==> src/rtl/fp_cmp_arbiter.sv <==
// Round-robin arbiter sharing one pipelined FP greater-than comparator among NUM_REQ requesters.
// Optional macro FP_CMP_ARB_NAN_BYPASS_EN forces results of NaN compares to zero.
module fp_cmp_arbiter #(
    parameter int unsigned NUM_REQ     = 4,
    parameter int unsigned CMP_LATENCY = 1,
    parameter int unsigned DATA_W      = 32
) (
    input  logic                         aclk,
    input  logic                         aresetn,
    input  logic [NUM_REQ-1:0]           req_valid,
    output logic [NUM_REQ-1:0]           req_ready,
    input  logic [NUM_REQ*DATA_W-1:0]    req_value1,
    input  logic [NUM_REQ*DATA_W-1:0]    req_value2,
    output logic [DATA_W-1:0]            cmp_value1,
    output logic [DATA_W-1:0]            cmp_value2,
    input  logic [DATA_W-1:0]            cmp_result,
    output logic [NUM_REQ-1:0]           resp_valid,
    output logic [$clog2(NUM_REQ)-1:0]   resp_id,
    output logic [DATA_W-1:0]            resp_result
);

    localparam int unsigned ID_W = $clog2(NUM_REQ);

    logic [ID_W-1:0]        ptr_q;
    logic [ID_W-1:0]        scan_idx;
    logic [ID_W-1:0]        grant_id;
    logic                   grant_any;
    logic [NUM_REQ-1:0]     grant;
    logic [DATA_W-1:0]      grant_value1;
    logic [DATA_W-1:0]      grant_value2;

    logic [CMP_LATENCY-1:0] tag_valid_q;
    logic [ID_W-1:0]        tag_id_q [CMP_LATENCY];
    logic [DATA_W-1:0]      resp_data;

    // Scan from the pointer, wrapping modulo NUM_REQ; first asserted valid wins.
    always_comb begin
        scan_idx  = '0;
        grant_id  = '0;
        grant_any = 1'b0;
        for (int k = 0; k < NUM_REQ; k++) begin
            scan_idx = ID_W'((int'(ptr_q) + k) % NUM_REQ);
            if (!grant_any && req_valid[scan_idx]) begin
                grant_any = 1'b1;
                grant_id  = scan_idx;
            end
        end
        grant = grant_any ? (NUM_REQ'(1) << grant_id) : '0;
    end

    // Ready is combinational, so hold it low while reset is asserted.
    assign req_ready    = aresetn ? grant : '0;
    assign grant_value1 = req_value1[grant_id*DATA_W +: DATA_W];
    assign grant_value2 = req_value2[grant_id*DATA_W +: DATA_W];

    always_ff @(posedge aclk or negedge aresetn) begin
        if (!aresetn) begin
            ptr_q      <= '0;
            cmp_value1 <= '0;
            cmp_value2 <= '0;
        end else if (grant_any) begin
            ptr_q      <= (grant_id == ID_W'(NUM_REQ - 1)) ? '0 : grant_id + 1'b1;
            cmp_value1 <= grant_value1;
            cmp_value2 <= grant_value2;
        end
    end

    always_ff @(posedge aclk or negedge aresetn) begin
        if (!aresetn) begin
            tag_valid_q <= '0;
            for (int i = 0; i < CMP_LATENCY; i++) begin
                tag_id_q[i] <= '0;
            end
        end else begin
            tag_valid_q[0] <= grant_any;
            tag_id_q[0]    <= grant_id;
            for (int i = 1; i < CMP_LATENCY; i++) begin
                tag_valid_q[i] <= tag_valid_q[i-1];
                tag_id_q[i]    <= tag_id_q[i-1];
            end
        end
    end

`ifdef FP_CMP_ARB_NAN_BYPASS_EN
    logic [CMP_LATENCY-1:0] tag_nan_q;
    logic                   grant_nan;

    function automatic logic is_nan(input logic [DATA_W-1:0] v);
        return (v[30:23] == 8'hFF) && (v[22:0] != 23'd0);
    endfunction

    assign grant_nan = is_nan(grant_value1) || is_nan(grant_value2);

    always_ff @(posedge aclk or negedge aresetn) begin
        if (!aresetn) begin
            tag_nan_q <= '0;
        end else begin
            tag_nan_q[0] <= grant_nan;
            for (int i = 1; i < CMP_LATENCY; i++) begin
                tag_nan_q[i] <= tag_nan_q[i-1];
            end
        end
    end

    // NaN is unordered, so the compare is reported as "not greater".
    assign resp_data = tag_nan_q[CMP_LATENCY-1] ? '0 : cmp_result;
`else
    assign resp_data = cmp_result;
`endif

    always_ff @(posedge aclk or negedge aresetn) begin
        if (!aresetn) begin
            resp_valid  <= '0;
            resp_id     <= '0;
            resp_result <= '0;
        end else if (tag_valid_q[CMP_LATENCY-1]) begin
            resp_valid  <= NUM_REQ'(1) << tag_id_q[CMP_LATENCY-1];
            resp_id     <= tag_id_q[CMP_LATENCY-1];
            resp_result <= resp_data;
        end else begin
            resp_valid  <= '0;
        end
    end

endmodule

==> config.mk <==
export PLATFORM = ihp-sg13g2
export DESIGN_NAME = fp_cmp_arbiter
export DESIGN_NICKNAME = d
export VERILOG_FILES = /design/src/rtl/fp_cmp_arbiter.sv
export SDC_FILE = /design/constraint.sdc
export NUM_CORES = 1
export LEC_CHECK = 0
export ABC_AREA = 1
export BUFFER_PORTS_ARGS = -buffer_cell sg13g2_buf_2
export CAP_MARGIN = 15
export CORE_MARGIN = 25
export CORE_UTILIZATION = 44
export CTS_CLUSTER_SIZE = 7
export DETAILED_ROUTE_END_ITERATION = 12
export HOLD_SLACK_MARGIN = 0.1
export PLACE_DENSITY = 0.78
export SLEW_MARGIN = 30
export SYNTH_ARGS = -nofsm -noshare
export SYNTH_HDL_FRONTEND = slang
export SYNTH_SLANG_ARGS = --single-unit
==> constraint.sdc <==
create_clock -name aclk -period 1.36 [get_ports aclk]
set_input_delay 0.068 -clock aclk [delete_from_list [all_inputs] [get_ports aclk]]
set_output_delay 0.068 -clock aclk [all_outputs]
set_load 0.005 [all_outputs]
==> ihp-sg13g2_excerpts/config.mk <==
# Some lines of ihp-sg13g2/config.mk
# The design's config.mk overrides what is set with ?=.
export DONT_USE_CELLS += \
sg13g2_lgcp_1 \
sg13g2_sighold \
sg13g2_slgcp_1 \
sg13g2_dfrbp_2
export IO_PLACER_V ?= Metal2
export IO_PLACER_H ?= Metal3
export MIN_ROUTING_LAYER    ?= Metal2
export MAX_ROUTING_LAYER    ?= Metal5
==> ihp-sg13g2_excerpts/tech.lef <==
# Some lines of ihp-sg13g2/lef/sg13g2_tech.lef
LAYER Metal1
  TYPE ROUTING ;
  DIRECTION HORIZONTAL ;
  PITCH 0.42 ;
  WIDTH 0.16 ;
END Metal1
LAYER Metal2
  TYPE ROUTING ;
  DIRECTION VERTICAL ;
  PITCH 0.48 ;
  WIDTH 0.20 ;
END Metal2
LAYER Metal3
  TYPE ROUTING ;
  DIRECTION HORIZONTAL ;
  PITCH 0.42 ;
  WIDTH 0.20 ;
END Metal3
LAYER Metal4
  TYPE ROUTING ;
  DIRECTION VERTICAL ;
  PITCH 0.48 ;
  WIDTH 0.20 ;
END Metal4
LAYER Metal5
  TYPE ROUTING ;
  DIRECTION HORIZONTAL ;
  PITCH 0.42 ;
  WIDTH 0.20 ;
END Metal5
# Some lines of ihp-sg13g2/lef/sg13g2_stdcell.lef
SITE CoreSite
  CLASS CORE ;
  SIZE 0.48 BY 3.78 ;
END CoreSite
==> ihp-sg13g2_excerpts/setRC.tcl <==
# Some lines of ihp-sg13g2/setRC.tcl
# Resistance in kohm and capacitance in pF, per um of wire. Final timing uses extracted values instead.
set_layer_rc -layer Metal2 -resistance 2.53519E-03 -capacitance 1.69121E-04
set_layer_rc -layer Metal3 -resistance 1.54329E-03 -capacitance 1.82832E-04
set_layer_rc -layer Metal4 -resistance 6.31424E-04 -capacitance 1.66454E-04
set_layer_rc -layer Metal5 -resistance 6.84051E-04 -capacitance 8.57431E-05
set_wire_rc -signal -resistance 2.07259E-03 -capacitance 1.73072E-04
set_wire_rc -clock -resistance 2.48603E-03 -capacitance 1.44812E-04
==> ihp-sg13g2_excerpts/cells.lib <==
/* Excerpt of the cell library that the flow read, with its values unchanged. It holds, for a
   selection of cell families, the type with the most instances after synthesis (run 1). It also
   covers part of the worst setup path after synthesis (run 1). Delay tables are given for some arcs
   of that path, cut to the rows and columns near its slews and loads. Further tables are examples,
   with their first few index points only. Other cells, attributes and tables are omitted. */
/* ihp-sg13g2/lib/sg13g2_stdcell_typ_1p20V_25C.lib */
library (sg13g2_stdcell_typ_1p20V_25C) {
  delay_model : table_lookup;
  capacitive_load_unit (1,pf);
  leakage_power_unit : "1pW";
  time_unit : "1ns";
  voltage_unit : "1V";
  input_threshold_pct_fall : 50;
  input_threshold_pct_rise : 50;
  nom_temperature : 25;
  nom_voltage : 1.2;
  output_threshold_pct_fall : 50;
  output_threshold_pct_rise : 50;
  slew_lower_threshold_pct_fall : 20;
  slew_lower_threshold_pct_rise : 20;
  slew_upper_threshold_pct_fall : 80;
  slew_upper_threshold_pct_rise : 80;
  operating_conditions (sg13g2_stdcell_typ_1p20V_25C) {
    process : 1;
    temperature : 25;
    voltage : 1.2;
  }
  power_lut_template (POWER_7x7ds1) {
    variable_1 : input_transition_time;
    variable_2 : total_output_net_capacitance;
  }
  lu_table_template (TIMING_DELAY_7x7ds1) {
    variable_1 : input_net_transition;
    variable_2 : total_output_net_capacitance;
  }
  power_lut_template (passive_POWER_7x1ds1) {
    variable_1 : input_transition_time;
  }
  cell (sg13g2_a21oi_1) {
    area : 9.072;
    pin (Y) {
      direction : "output";
      function : "!((A1*A2)+B1)";
      timing () {
        related_pin : "A1";
        timing_sense : negative_unate;
        timing_type : combinational;
        cell_rise (TIMING_DELAY_7x7ds1) {
          index_1 ("0.0186, 0.0966");
          index_2 ("0.001, 0.0234");
          values ( \
            "0.0469102, 0.178703", \
            "0.0726478, 0.211162" \
          );
        }
      }
    }
    pin (A1) {
      direction : "input";
      capacitance : 0.00301392;
    }
    pin (A2) {
      direction : "input";
      capacitance : 0.00304949;
    }
    pin (B1) {
      direction : "input";
      capacitance : 0.00287829;
    }
  }
  cell (sg13g2_buf_16) {
    area : 45.36;
    pin (X) {
      direction : "output";
      function : "A";
      timing () {
        related_pin : "A";
        timing_sense : positive_unate;
        timing_type : combinational;
        cell_rise (TIMING_DELAY_7x7ds1) {
          index_1 ("0.0186, 0.0966");
          index_2 ("0.001, 0.3744");
          values ( \
            "0.0559696, 0.129942", \
            "0.09361, 0.168776" \
          );
        }
      }
    }
    pin (A) {
      direction : "input";
      capacitance : 0.0170499;
    }
  }
  cell (sg13g2_dfrbpq_1) {
    area : 48.9888;
    cell_leakage_power : 510.516;
    pin (Q) {
      direction : "output";
      function : "IQ";
    }
    pin (CLK) {
      direction : "input";
      capacitance : 0.00276968;
      internal_power () {
        rise_power (passive_POWER_7x1ds1) {
          index_1 ("0.0186, 0.0966");
          values ( \
            "0.0110468, 0.0106605" \
          );
        }
      }
    }
    pin (D) {
      direction : "input";
      capacitance : 0.00141962;
    }
    pin (RESET_B) {
      direction : "input";
      capacitance : 0.00508666;
    }
    ff (IQ,IQN) {
      clear : "RESET_B'";
      clocked_on : "CLK";
      next_state : "D";
    }
  }
  cell (sg13g2_nand3_1) {
    area : 9.072;
    cell_leakage_power : 87.1848;
    pin (Y) {
      direction : "output";
      function : "!(A*B*C)";
      timing () {
        related_pin : "C";
        timing_sense : negative_unate;
        timing_type : combinational;
        cell_fall (TIMING_DELAY_7x7ds1) {
          index_1 ("0.0186, 0.0966");
          index_2 ("0.001, 0.0234");
          values ( \
            "0.0571511, 0.192513", \
            "0.0828929, 0.223763" \
          );
        }
      }
      internal_power () {
        related_pin : "C";
        rise_power (POWER_7x7ds1) {
          index_1 ("0.0186, 0.0966, 0.174");
          index_2 ("0.001, 0.0234, 0.039");
          values ( \
            "0.00232837, 0.00234017, 0.00230095", \
            "0.00211818, 0.00223454, 0.0022288", \
            "0.00217747, 0.0021787, 0.00221017" \
          );
        }
      }
    }
    pin (A) {
      direction : "input";
      capacitance : 0.00287977;
    }
    pin (B) {
      direction : "input";
      capacitance : 0.00300949;
    }
    pin (C) {
      direction : "input";
      capacitance : 0.00297917;
    }
  }
  cell (sg13g2_nor2b_2) {
    area : 12.7008;
    pin (Y) {
      direction : "output";
      function : "!(A+!B_N)";
      timing () {
        related_pin : "B_N";
        timing_sense : positive_unate;
        timing_type : combinational;
        cell_fall (TIMING_DELAY_7x7ds1) {
          index_1 ("0.0186, 0.0966");
          index_2 ("0.001, 0.0468");
          values ( \
            "0.0700496, 0.129777", \
            "0.10684, 0.167617" \
          );
        }
      }
    }
    pin (A) {
      direction : "input";
      capacitance : 0.00567165;
    }
    pin (B_N) {
      direction : "input";
      capacitance : 0.00268047;
    }
  }
  cell (sg13g2_nor3_1) {
    area : 9.072;
    cell_leakage_power : 95.0841;
    pin (Y) {
      direction : "output";
      function : "!(A+B+C)";
    }
    pin (A) {
      direction : "input";
      capacitance : 0.00301098;
    }
    pin (B) {
      direction : "input";
      capacitance : 0.00302226;
    }
    pin (C) {
      direction : "input";
      capacitance : 0.00289876;
    }
  }
  cell (sg13g2_xnor2_1) {
    area : 14.5152;
    pin (Y) {
      direction : "output";
      function : "!(A^B)";
      timing () {
        related_pin : "A";
        timing_sense : non_unate;
        timing_type : combinational;
        cell_rise (TIMING_DELAY_7x7ds1) {
          index_1 ("0.0186, 0.0966");
          index_2 ("0.001, 0.0234");
          values ( \
            "0.0543961, 0.186415", \
            "0.0819378, 0.218583" \
          );
        }
      }
    }
    pin (A) {
      direction : "input";
      capacitance : 0.00562179;
    }
    pin (B) {
      direction : "input";
      capacitance : 0.00508831;
    }
  }
}
Cells and area after synthesis (run 1), for the excerpt's cell types
cells by type
  cell type                      number  total area (µm²)
  nand3_1                        211     1914.2
  dfrbpq_1                       107     5241.8
  nor3_1                         57      517.1
  nor2b_2                        50      635.0
  buf_16                         4       181.4
  a21oi_1                        4       36.3
  xnor2_1                        2       29.0
  types not in the excerpt (19)  458     4742.8
  total                          893     13297.7

Slew, load and delay along the worst setup path after synthesis (run 1)
OpenSTA, ideal clock, no wires.

launch
  kind = flip-flop to flip-flop
  clock arrival at the launching flip-flop = 0.0000 ns

arcs
  cell type  timing arc  transitions   input transition (ns)  fanout  load (pF)  arc delay (ns)  arrival at the output (ns)
  dfrbpq_1   CLK to Q    rise to rise  0.0000                 2       0.0201     0.2030          0.2030
  buf_8      A to X      rise to rise  0.0906                 10      0.0383     0.1056          0.3085
  xnor2_1    A to Y      rise to rise  0.0354                 3       0.0118     0.1244          0.4330
  nor2_2     A to Y      rise to fall  0.1282                 2       0.0089     0.0718          0.5048
  a21oi_1    A1 to Y     fall to rise  0.0457                 2       0.0062     0.0870          0.5917
  nand3_1    C to Y      rise to fall  0.0802                 1       0.0084     0.1238          0.7155
  buf_8      A to X      fall to fall  0.0966                 9       0.0436     0.1155          0.8309
  nor2_2     A to Y      fall to rise  0.0341                 1       0.0087     0.0675          0.8985
  buf_8      A to X      rise to rise  0.0552                 7       0.0637     0.0983          0.9968
  buf_16     A to X      rise to rise  0.0460                 10      0.0576     0.0805          1.0772
  a21oi_2    A1 to Y     rise to fall  0.0294                 1       0.0026     0.0435          1.1207
  nor2b_2    B_N to Y    fall to fall  0.0421                 1       0.0055     0.0870          1.2077
  nor2_2     B to Y      fall to rise  0.0270                 1       0.0014     0.0345          1.2422

at the end point
  arrival time = 1.2422 ns
  required time = 1.2421 ns
  setup slack = -0.0001 ns

==> results_dict.tcl, run 1 <==
set metrics [dict create \
    status "complete, but fails checks" \
    violations "fanout limit, setup timing" \
    worstRegToRegCells 17 \
    dr.pass1.iters 5 \
    cp_common_cell "nand2_2" \
    cp_slowest_stage_delay_ps 240 \
    min-delay-start "req_value2[21]" \
    slew_violations 0 \
    endpoint_kind "flop" \
    antenna_found_initial 0 \
    syn_to_final_growth_pct 86.7 \
    fin_crit_ps 1970 \
    wire_per_inst_um 39.4 \
    yosys.area.top_type "dfrbpq_1" \
    viasPerCell 6.54 \
    grt_pass1_wl_um 92700 \
    dp_slack_ps -531 \
    timing.rr.end "cmp_value2[4]" \
    dp.final_hpwl_um 37500 \
    cp-start-kind "flop" \
    ys_warn_count 1 \
    io_buffers 399 \
    cts_tree "built" \
    hp-class "input pin to flop" \
    period_share_pct 145 \
    hold_viol 0 \
    fillers 821 \
    grt_use_total_pct 16.7 \
    cp.required_ps 1540 \
    cp_data_arrival_time_ps 2150 \
    finalClockSkew_ps 10.7 \
    syn_area_um2 13300 \
    clk_latency_ps 300 \
    critPathMaxFanout 8 \
    routed_wl_um 67900 \
    htreeDepth 4 \
    drtIter0Drc 1261 \
    synthCells 893 \
    fmax_mhz 509 \
    num_vias 11288 \
    grt_max_degree 17 \
    fin_util_pct 84.2 \
    clock-sinks 107 \
    ant_nets 0 \
    slew_headroom_pct 90.0 \
    rr_startpoint "ptr_q[0]" \
    gp_congestion 0.610 \
    netlist.area_leader.share_pct 39.4 \
    coreArea_um2 29500 \
    dieHeight_um 224 \
    die-area_um2 50100 \
    tightest_slew_ps 251 \
    grt_pass1_vias 10734 \
    rsz0062_at_grt "true" \
    clockBufferDepth 2 \
    crit_path_end "cmp_value2[4]" \
    numCtsBuffers 17 \
    ys.flop_type "dfrbpq_1" \
    synth-seq-area-share_pct 39.4 \
    drc 0 \
    ys_ff_latch 107 \
    final_nets 2016 \
    final-setup-viol-count 72 \
    fanout_violations 1 \
    start_util_pct 45.1 \
    yosysUniqueCellTypes 26 \
    layout-drive-gt1-share_pct 46.2 \
    io_pins 400 \
    path_clk_slew_ps 30 \
    synth_most_common_cell "nand3_1" \
    tapCellCount 0 \
    cts_root_buffer "buf_8" \
    max_cap_viol_count 0 \
    synth_common_cells "nand3_1, nand2_1, dfrbpq_1, nor3_1" \
    antenna_cells 0 \
    synth_area_per_cell_um2 14.9 \
    worstSetupPathType "flop to flop" \
    synth.area.top_cells "dfrbpq_1, nand3_1, nand2_1" \
    setup_tns_ps -36120 \
    worstSetupStartpoint "ptr_q[0]" \
    syn_nets 1187 \
    grt_overflow_total 0 \
    reg2reg_slack_ps -610 \
    path_cells "buf_8 > xor2_1 > buf_1 > nand2_2 > nand2_2 > nand2_2 > nand3_1 > nand2_2 > buf_4 > buf_8 > buf_16 > buf_16 > buf_16 > nand3_1 > nand2_1 > nor3_2 > nor2b_2" \
    setup_slack_ps -606 \
    rows 45 \
    die_w_um 224 \
    crit_slowest_cell "dfrbpq_2" \
]
critical path: cells and delay by family, from the launching register on:
| family | cells | cell delay, ps |
|---|---|---|
| xor gates and xnor gates | 1 | 200 |
| buffers and inverters | 7 | 650 |
| DFF | 1 | 240 |
| and+or+nand+nor | 9 | 750 |
how the worst min path moves through the flow:
| stage | end | slack [ps] | cells past startpoint |
|---|---|---|---|
| 6_report | cmp_value2[21] | 110 | 5 |
| 5_1_grt | cmp_value2[21] | 100 | 5 |
| 4_1_cts | cmp_value1[7] | 100 | 5 |
| 3_5_place_dp | resp_valid[2] | 260 | 1 |
| 3_3_place_gp | resp_valid[2] | 250 | 1 |
| 2_1_floorplan | cmp_value1[0] | 170 | 0 |
flip-flops by register name, indices dropped and copies added, names as in the netlist:
name         flops
cmp_value1      32
cmp_value2      32
resp_result     32
resp_valid       4
ptr_q            2
resp_id          2
tag_id_q         2
tag_valid_q      1
repair_timing:
action,CTS,global route
gates resized for setup,155,71
endpoints found under the setup margin,71,73
setup buffers,30,18
hold endpoints to repair,98,1
pin swaps,43,38
hold buffers,251,1
area by class of cell:
type                            count  area [um2]  area share (%)
Timing Repair Buffer              886       11500            46.2
Multi-Input combinational cell    659        7040            28.4
Sequential cell                   107        5240            21.1
Clock buffer                       17         749            3.02
Inverter                           51         285            1.15
Clock inverter                      5        27.2           0.110
cells in the final DEF (no fill, tap or decap):
| cell type | instances |
|---|---|
| inv_1 | 54 |
| nand2_1 | 71 |
| inv_2 | 1 |
| nor2b_1 | 14 |
| a21oi_1 | 2 |
| xor2_1 | 1 |
| nand4_1 | 1 |
| nor2_1 | 30 |
| a21oi_2 | 27 |
| o21ai_1 | 3 |
| buf_2 | 454 |
| buf_16 | 41 |
| nor2b_2 | 52 |
| nand3_1 | 211 |
| dlygate4sd3_1 | 252 |
| nor4_2 | 1 |
| mux2_1 | 32 |
| nor3_1 | 23 |
| buf_8 | 55 |
| nor2_2 | 35 |
| dfrbpq_2 | 1 |
| dfrbpq_1 | 106 |
| inv_4 | 1 |
| buf_1 | 86 |
| nand2b_1 | 40 |
| buf_4 | 15 |
| xnor2_1 | 2 |
| nor3_2 | 59 |
| nand2_2 | 55 |
layer usage:
metal	wire length [um]	vias to the layer above	GRT usage (%)
Metal2	32200	5363	43.5
Metal3	24200	1188	21.1
Metal4	11400	26	5.48
Metal1	-	4711	-
Metal5	71	-	0
logic make-up after synthesis:
| family | synth area share [%] |
|---|---|
| xor gates and xnor gates | 0.327 |
| AOI/OAI and AO/OA | 3.21 |
| DFF | 39.4 |
| buffers and inverters | 10.9 |
| and+or+nand+nor | 41.8 |
| muxes | 4.37 |
through the flow:
step,cell area (um2),instances,hold slack (ps)
2_1_floorplan,13300,893,165
3_3_place_gp,17900,1406,252
3_5_place_dp,17900,1414,257
4_1_cts,24400,1712,100
5_1_grt,24800,1725,105
6_report,24800,1725,115
Power of run 1 is not shown: default switching activity piles up to over one toggle a cycle in this logic, so the estimate is an artifact.
==> inputs of run 2 (changes only) <==
--- a/config.mk
+++ b/config.mk
@@ -5,7 +5,7 @@
 export SDC_FILE = /design/constraint.sdc
 export NUM_CORES = 1
 export LEC_CHECK = 0
-export ABC_AREA = 1
+export ABC_AREA = 0
 export BUFFER_PORTS_ARGS = -buffer_cell sg13g2_buf_2
 export CAP_MARGIN = 15
 export CORE_MARGIN = 25
@@ -13,7 +13,7 @@
 export CTS_CLUSTER_SIZE = 7
 export DETAILED_ROUTE_END_ITERATION = 12
 export HOLD_SLACK_MARGIN = 0.1
-export PLACE_DENSITY = 0.78
+export PLACE_DENSITY = 0.79
 export SLEW_MARGIN = 30
 export SYNTH_ARGS = -nofsm -noshare
 export SYNTH_HDL_FRONTEND = slang
==> run 2 against run 1 <==
The flow still finishes with violations (fanout limit, setup timing). Synthesized cell count decreased by 7.1%. Global-route usage decreased by 0.32 points. Non-clock buffer count increased by 5. Cell count decreased by 4.2%. Register-to-register slack improved by 550 ps. Largest cell class unchanged. Core utilization decreased by 4.2 points. Setup slack improved by 550 ps. Hold slack got worse by 6.4 ps. Area after synthesis decreased by 1.8%. Critical endpoint is now cmp_value2[20]. Routed wire length decreased by 5.9%. Clock-buffer cell count unchanged.
==> results_dict.tcl, run 2 <==
set metrics [dict create \
    die-area_um2 49400 \
    synth_simple_gate_area_share_pct 23.5 \
    syn_to_final_growth_pct 78.7 \
    io_buffers 399 \
    ant_nets 0 \
    period_share_pct 104 \
    crit_family "compound AO/OA/AOI/OAI gates" \
    ys.flop_type "dfrbpq_1" \
    clk_latency_ps 300 \
    cts_tree "built" \
    drtIter0Drc 1370 \
    dpl_cell_area_um2 17300 \
    io_pins 400 \
    synth-compound-area-share_pct 20.3 \
    cp_data_arrival_time_ps 1600 \
    start_util_pct 44.8 \
    dp_slack_ps -23.9 \
    synth_common_cells "dfrbpq_1, nand3_1, o21ai_1, a21oi_1, nand3b_1" \
    antenna_cells 0 \
    fin_util_pct 80.0 \
    num_vias 11238 \
    wl_metal4_um 12800 \
    power_density_nw_per_um2 659 \
    final_nets 1943 \
    fanout_violations 1 \
    ys_ff_latch 107 \
    fin_crit_ps 1420 \
    wire_per_inst_um 38.7 \
    synth_area_per_cell_um2 15.7 \
    synthCells 830 \
    status "complete, but fails checks" \
    whs_ps 109 \
    die_w_um 222 \
    coreArea_um2 29100 \
    ys_warn_count 1 \
    viasPerCell 6.80 \
    max_cap_viol_count 0 \
    routed_wl_um 63900 \
    tightest_slew_ps 274 \
    hold_viol 0 \
    htreeDepth 4 \
    setup_slack_ps -55.3 \
    layout-drive-gt1-share_pct 32.4 \
    finalClockSkew_ps 5.28 \
    synth_most_common_cell "dfrbpq_1" \
    cts_root_buffer "buf_8" \
    leakage_nw 655 \
    gp_congestion 0.617 \
    fmax_mhz 707 \
    antenna_found_initial 0 \
    reg_top3 "cmp_value1 x32, cmp_value2 x32, resp_result x32" \
    slew_violations 0 \
    crit_buf_inv 4 \
    slew_headroom_pct 89.1 \
    dp.final_hpwl_um 37000 \
    cp.required_ps 1550 \
    wl_metal2_um 28300 \
    grt_pass1_wl_um 87400 \
    route.metal3.wl_um 22600 \
    grt_max_degree 17 \
    final_cell_mix "buf_2, dlygate4sd3_1, buf_1" \
    synth_mux_area_share_pct 4.59 \
    synth.area.top_cells "dfrbpq_1, nand3_1, nand3b_1" \
    peakVddDrop_mv 9.74 \
    rsz0062_at_grt "true" \
    syn_nets 1124 \
    violations "fanout limit, setup timing" \
    final-setup-viol-count 4 \
    worstSetupPathType "flop to flop" \
    cp-start-kind "flop" \
    total_power_mw 15.4 \
    yosys.area.top_type "dfrbpq_1" \
    numCtsBuffers 17 \
    cp_slowest_stage_delay_ps 210 \
    grt_use_total_pct 16.4 \
    grt_pass1_vias 10673 \
    grt_overflow_total 0 \
    clockBufferDepth 2 \
    tapCellCount 0 \
    endpoint_kind "flop" \
    dr.pass1.iters 5 \
    crit_slowest_cell "dfrbpq_2" \
    yosysUniqueCellTypes 29 \
    dieHeight_um 222 \
    final_common_cell "buf_2" \
    hp-class "input pin to flop" \
    path_cells "nand2_2 > a221oi_1 > buf_4 > buf_8 > buf_8 > buf_4 > o21ai_1 > a21oi_1 > a21o_1" \
    rows 45 \
    clock-sinks 107 \
    path_clk_slew_ps 30 \
    synth_comb_area_leader "simple AND/OR/NAND/NOR gates" \
    synth-seq-area-share_pct 40.2 \
    netlist.area_leader.share_pct 40.2 \
    stdcell_area_um2 23300 \
    drc 0 \
    syn_area_um2 13100 \
    critPathMaxFanout 8 \
    synth-xor-area-share_pct 0 \
]
## run 2: cell types whose count changed in the layout (fill, tap and decap cells not counted), moves of 38 or more
cell      change
nand3_1     -119
nand2_1      -68
o21ai_1      +67
nand3b_1     +64
a21oi_1      +59
nor3_2       -58
nand2_2      -54
nor2b_2      -49
a221oi_1     +40
a22oi_1      +38
or2_1        +38
## run 2: area by class of cell
cell class	count	area [um2]
timing repair buffer	891	10700
multi-input combinational	587	6370
fill	1017	5820
sequential	107	5250
clock buffer	17	749
inverter	45	252
clock inverter	5	27.2
## run 2: power by group
part / internal [mW] / switching (mW) / total, mW
logic: 3.46 / 3.15 / 6.61
clock network: 1.77 / 0.959 / 2.73
registers: 5.62 / 0.403 / 6.02
total: 10.8 / 4.51 / 15.4
## run 2: what timing repair did
item,4_1_cts,5_1_grt
setup endpoints to repair,12,60
setup buffers,7,29
hold endpoints to repair,96,1
hold buffers,272,1
gates resized for setup,7,83
pin swaps,1,54
## run 2: path summary, 6_finish.rpt
check	startpoint	slack, ps	end	cells past startpoint
hold / removal	req_value1[26]	110	cmp_value1[26]	4
hold reg to reg	tag_id_q[1]	280	resp_valid[0]	1
max in group asynchronous	aresetn	830	cmp_value2[9]	3
setup / recovery	ptr_q[1]	-60	cmp_value2[20]	9
min in group asynchronous	aresetn	140	cmp_value1[27]	2
setup reg to reg	ptr_q[1]	-60	cmp_value2[20]	9
## run 2: routing by layer
metal   GRT usage, %  share of wire, %
Metal2          40.3                44
Metal4          8.15                20
Metal5             0              0.23
Metal3          20.3                35
## run 2: kinds of logic after synthesis
family | after synthesis
AOI/OAI and AO/OA | 248
buffers and inverters | 136
DFF | 107
muxes | 33
and+or+nand+nor | 306
## run 2: worst register-to-register path: cells and delay by family, from the launching register on
kind / cells / stage delay [ps]
buffers and inverters: 4 / 490
AOI/OAI and AO/OA: 4 / 540
DFF: 1 / 210
and+or+nand+nor: 1 / 60
## run 2: per-stage QoR
| step | TNS, ps | std cells |
|---|---|---|
| floorplan | 0 | 830 |
| global placement | -2.19 | 1325 |
| global route | -925 | 1652 |
| CTS | -29.5 | 1626 |
| detailed placement | -77.4 | 1325 |
| finish | -82.5 | 1652 |
(Power assumes the default switching activity.)
==> inputs of run 3 (changes only) <==
--- a/config.mk
+++ b/config.mk
@@ -9,11 +9,11 @@
 export BUFFER_PORTS_ARGS = -buffer_cell sg13g2_buf_2
 export CAP_MARGIN = 15
 export CORE_MARGIN = 25
-export CORE_UTILIZATION = 44
+export CORE_UTILIZATION = 53
 export CTS_CLUSTER_SIZE = 7
 export DETAILED_ROUTE_END_ITERATION = 12
 export HOLD_SLACK_MARGIN = 0.1
-export PLACE_DENSITY = 0.79
+export PLACE_DENSITY = 0.9
 export SLEW_MARGIN = 30
 export SYNTH_ARGS = -nofsm -noshare
 export SYNTH_HDL_FRONTEND = slang
==> constraint.sdc (replaced) <==
create_clock -name aclk -period 1.75 [get_ports aclk]
set_input_delay 0.0875 -clock aclk [delete_from_list [all_inputs] [get_ports aclk]]
set_output_delay 0.0875 -clock aclk [all_outputs]
set_load 0.005 [all_outputs]
==> run 3 against run 2 <==
The flow finishes with violations (fanout limit). Hold slack improved by 7.1 ps. Global-route usage rose by 2.6 points. Register-to-register slack improved by 80 ps. Maximum frequency fell by 18%. Clock skew rose by 5.8 ps. Combinational power fell by 31%. Setup slack improved by 84 ps. Clock-buffer cell count did not move. Critical path type unchanged. Largest power group is now sequential cells.
==> results_dict.tcl, run 3 (synthesis gave the netlist of run 2 again) <==
set metrics [dict create \
    fin_crit_ps 1720 \
    crit_slowest_cell "dfrbpq_2" \
    leakage_nw 447 \
    clk_latency_ps 300 \
    coreArea_um2 24300 \
    power_density_nw_per_um2 527 \
    clock-sinks 107 \
    dp.final_hpwl_um 37400 \
    max_cap_viol_count 0 \
    endpoint_kind "flop" \
    wire_per_inst_um 40.6 \
    grt_pass1_wl_um 87800 \
    rows 41 \
    ant_nets 0 \
    tightest_slew_ps 564 \
    fmax_mhz 581 \
    syn_to_final_growth_pct 65.4 \
    dieHeight_um 207 \
    cp.required_ps 1920 \
    final_cell_mix "buf_2, dlygate4sd3_1, buf_1" \
    antenna_cells 0 \
    htreeDepth 4 \
    layout-drive-gt1-share_pct 29.0 \
    reg_top3 "cmp_value1 x32, cmp_value2 x32, resp_result x32" \
    viasPerCell 7.20 \
    path_cells "nand2_1 > a221oi_1 > buf_4 > buf_2 > buf_2 > buf_2 > buf_1 > o21ai_1 > a221oi_1 > or2_1" \
    grt_max_degree 17 \
    start_util_pct 53.8 \
    numCtsBuffers 17 \
    slew_violations 0 \
    setup_slack_ps 28.4 \
    fillers 587 \
    worstSetupPathType "flop to flop" \
    whs_ps 116 \
    final_common_cell "buf_2" \
    drc 0 \
    dr.pass1.iters 5 \
    cp-start-kind "flop" \
    die-area_um2 42800 \
    drtIter0Drc 1689 \
    critPathMaxFanout 8 \
    instances_no_fill 1574 \
    fanout_violations 1 \
    clockBufferDepth 2 \
    io_pins 400 \
    dp.cells 1309 \
    hold_viol 0 \
    period_share_pct 98.4 \
    io_buffers 399 \
    final-setup-viol-count 0 \
    peakVddDrop_mv 8.59 \
    finalClockSkew_ps 11.1 \
    total_power_mw 11.4 \
    cp_common_cell "buf_2" \
    routed_wl_um 63800 \
    hp-class "input pin to flop" \
    die_w_um 207 \
    dp_slack_ps 146 \
    cp_data_arrival_time_ps 1890 \
    final_nets 1865 \
    slew_headroom_pct 77.5 \
    num_vias 11338 \
    antenna_found_initial 0 \
    grt_use_total_pct 19.0 \
    cp_slowest_stage_delay_ps 210 \
    status "complete, but fails checks" \
    tapCellCount 0 \
    violations "fanout limit" \
    grt_overflow_total 0 \
    path_clk_slew_ps 30 \
    gp_congestion 0.608 \
    grt_pass1_vias 10624 \
    cts_tree "built" \
    cts_root_buffer "buf_8" \
]
## run 3: cell types whose count changed in the layout (fill, tap and decap cells not counted), moves of 5 or more
cell and change:
buf_1 +26, a21oi_1 +7, dlygate4sd3_1 -35, buf_8 -30, buf_4 -13, buf_2 -22, buf_16 -5, a21oi_2 -7
## run 3: metal layers
layer	up-vias	GRT usage, %	wire (um)
Metal2	5249	46.9	27500
Metal4	65	9.07	13400
Metal5	-	0	302
Metal3	1426	23.7	22600
Metal1	4598	-	-
## run 3: path summary, 6_finish.rpt
check / from / end / slack (ps) / depth (start not counted)
max: ptr_q[1] / cmp_value2[13] / 30 / 10
min: req_value2[14] / cmp_value2[14] / 120 / 4
max reg2reg: ptr_q[1] / cmp_value2[13] / 30 / 10
min reg2reg: tag_id_q[1] / resp_valid[0] / 280 / 1
max in group asynchronous: aresetn / resp_result[1] / 1040 / 4
min in group asynchronous: aresetn / cmp_value1[10] / 230 / 2
## run 3: stage by stage
step | setup TNS, ps | util, % | instance area (um2)
after floorplan | 0 | - | 13100
after global placement | 0 | 69.4 | 16800
after detailed placement | 0 | 69.4 | 16800
after CTS | 0 | 88.7 | 21500
after global routing | -22.6 | 89.0 | 21600
final | 0 | 89.0 | 21600
## run 3: timing repair
action / 4_1_cts / 5_1_grt
resized for setup: 0 / 16
setup endpoints to repair: 0 / 10
setup buffers: 0 / 4
hold buffers: 239 / 1
endpoints found under the hold margin: 97 / 1
## run 3: where the power goes
part / internal (mW) / switching (mW) / total (mW)
clock: 1.38 / 0.726 / 2.10
combinational: 2.15 / 2.39 / 4.54
sequential: 4.37 / 0.370 / 4.74
## run 3: critical path, delay by kind of cell (launching register included)
family | cells | cell delay, ps
AOI/OAI and AO/OA | 3 | 510
buffers and inverters | 5 | 660
and+or+nand+nor | 2 | 210
DFF | 1 | 210
## run 3: cell type report
type,instances,area (um2),share of cell area (%)
clock buffers,17,749,3.47
flip-flops and latches,107,5240,24.3
clock inverters,5,27.2,0.126
multi-input cells,587,6330,29.3
repair buffers,813,8990,41.7
inverters,45,249,1.15
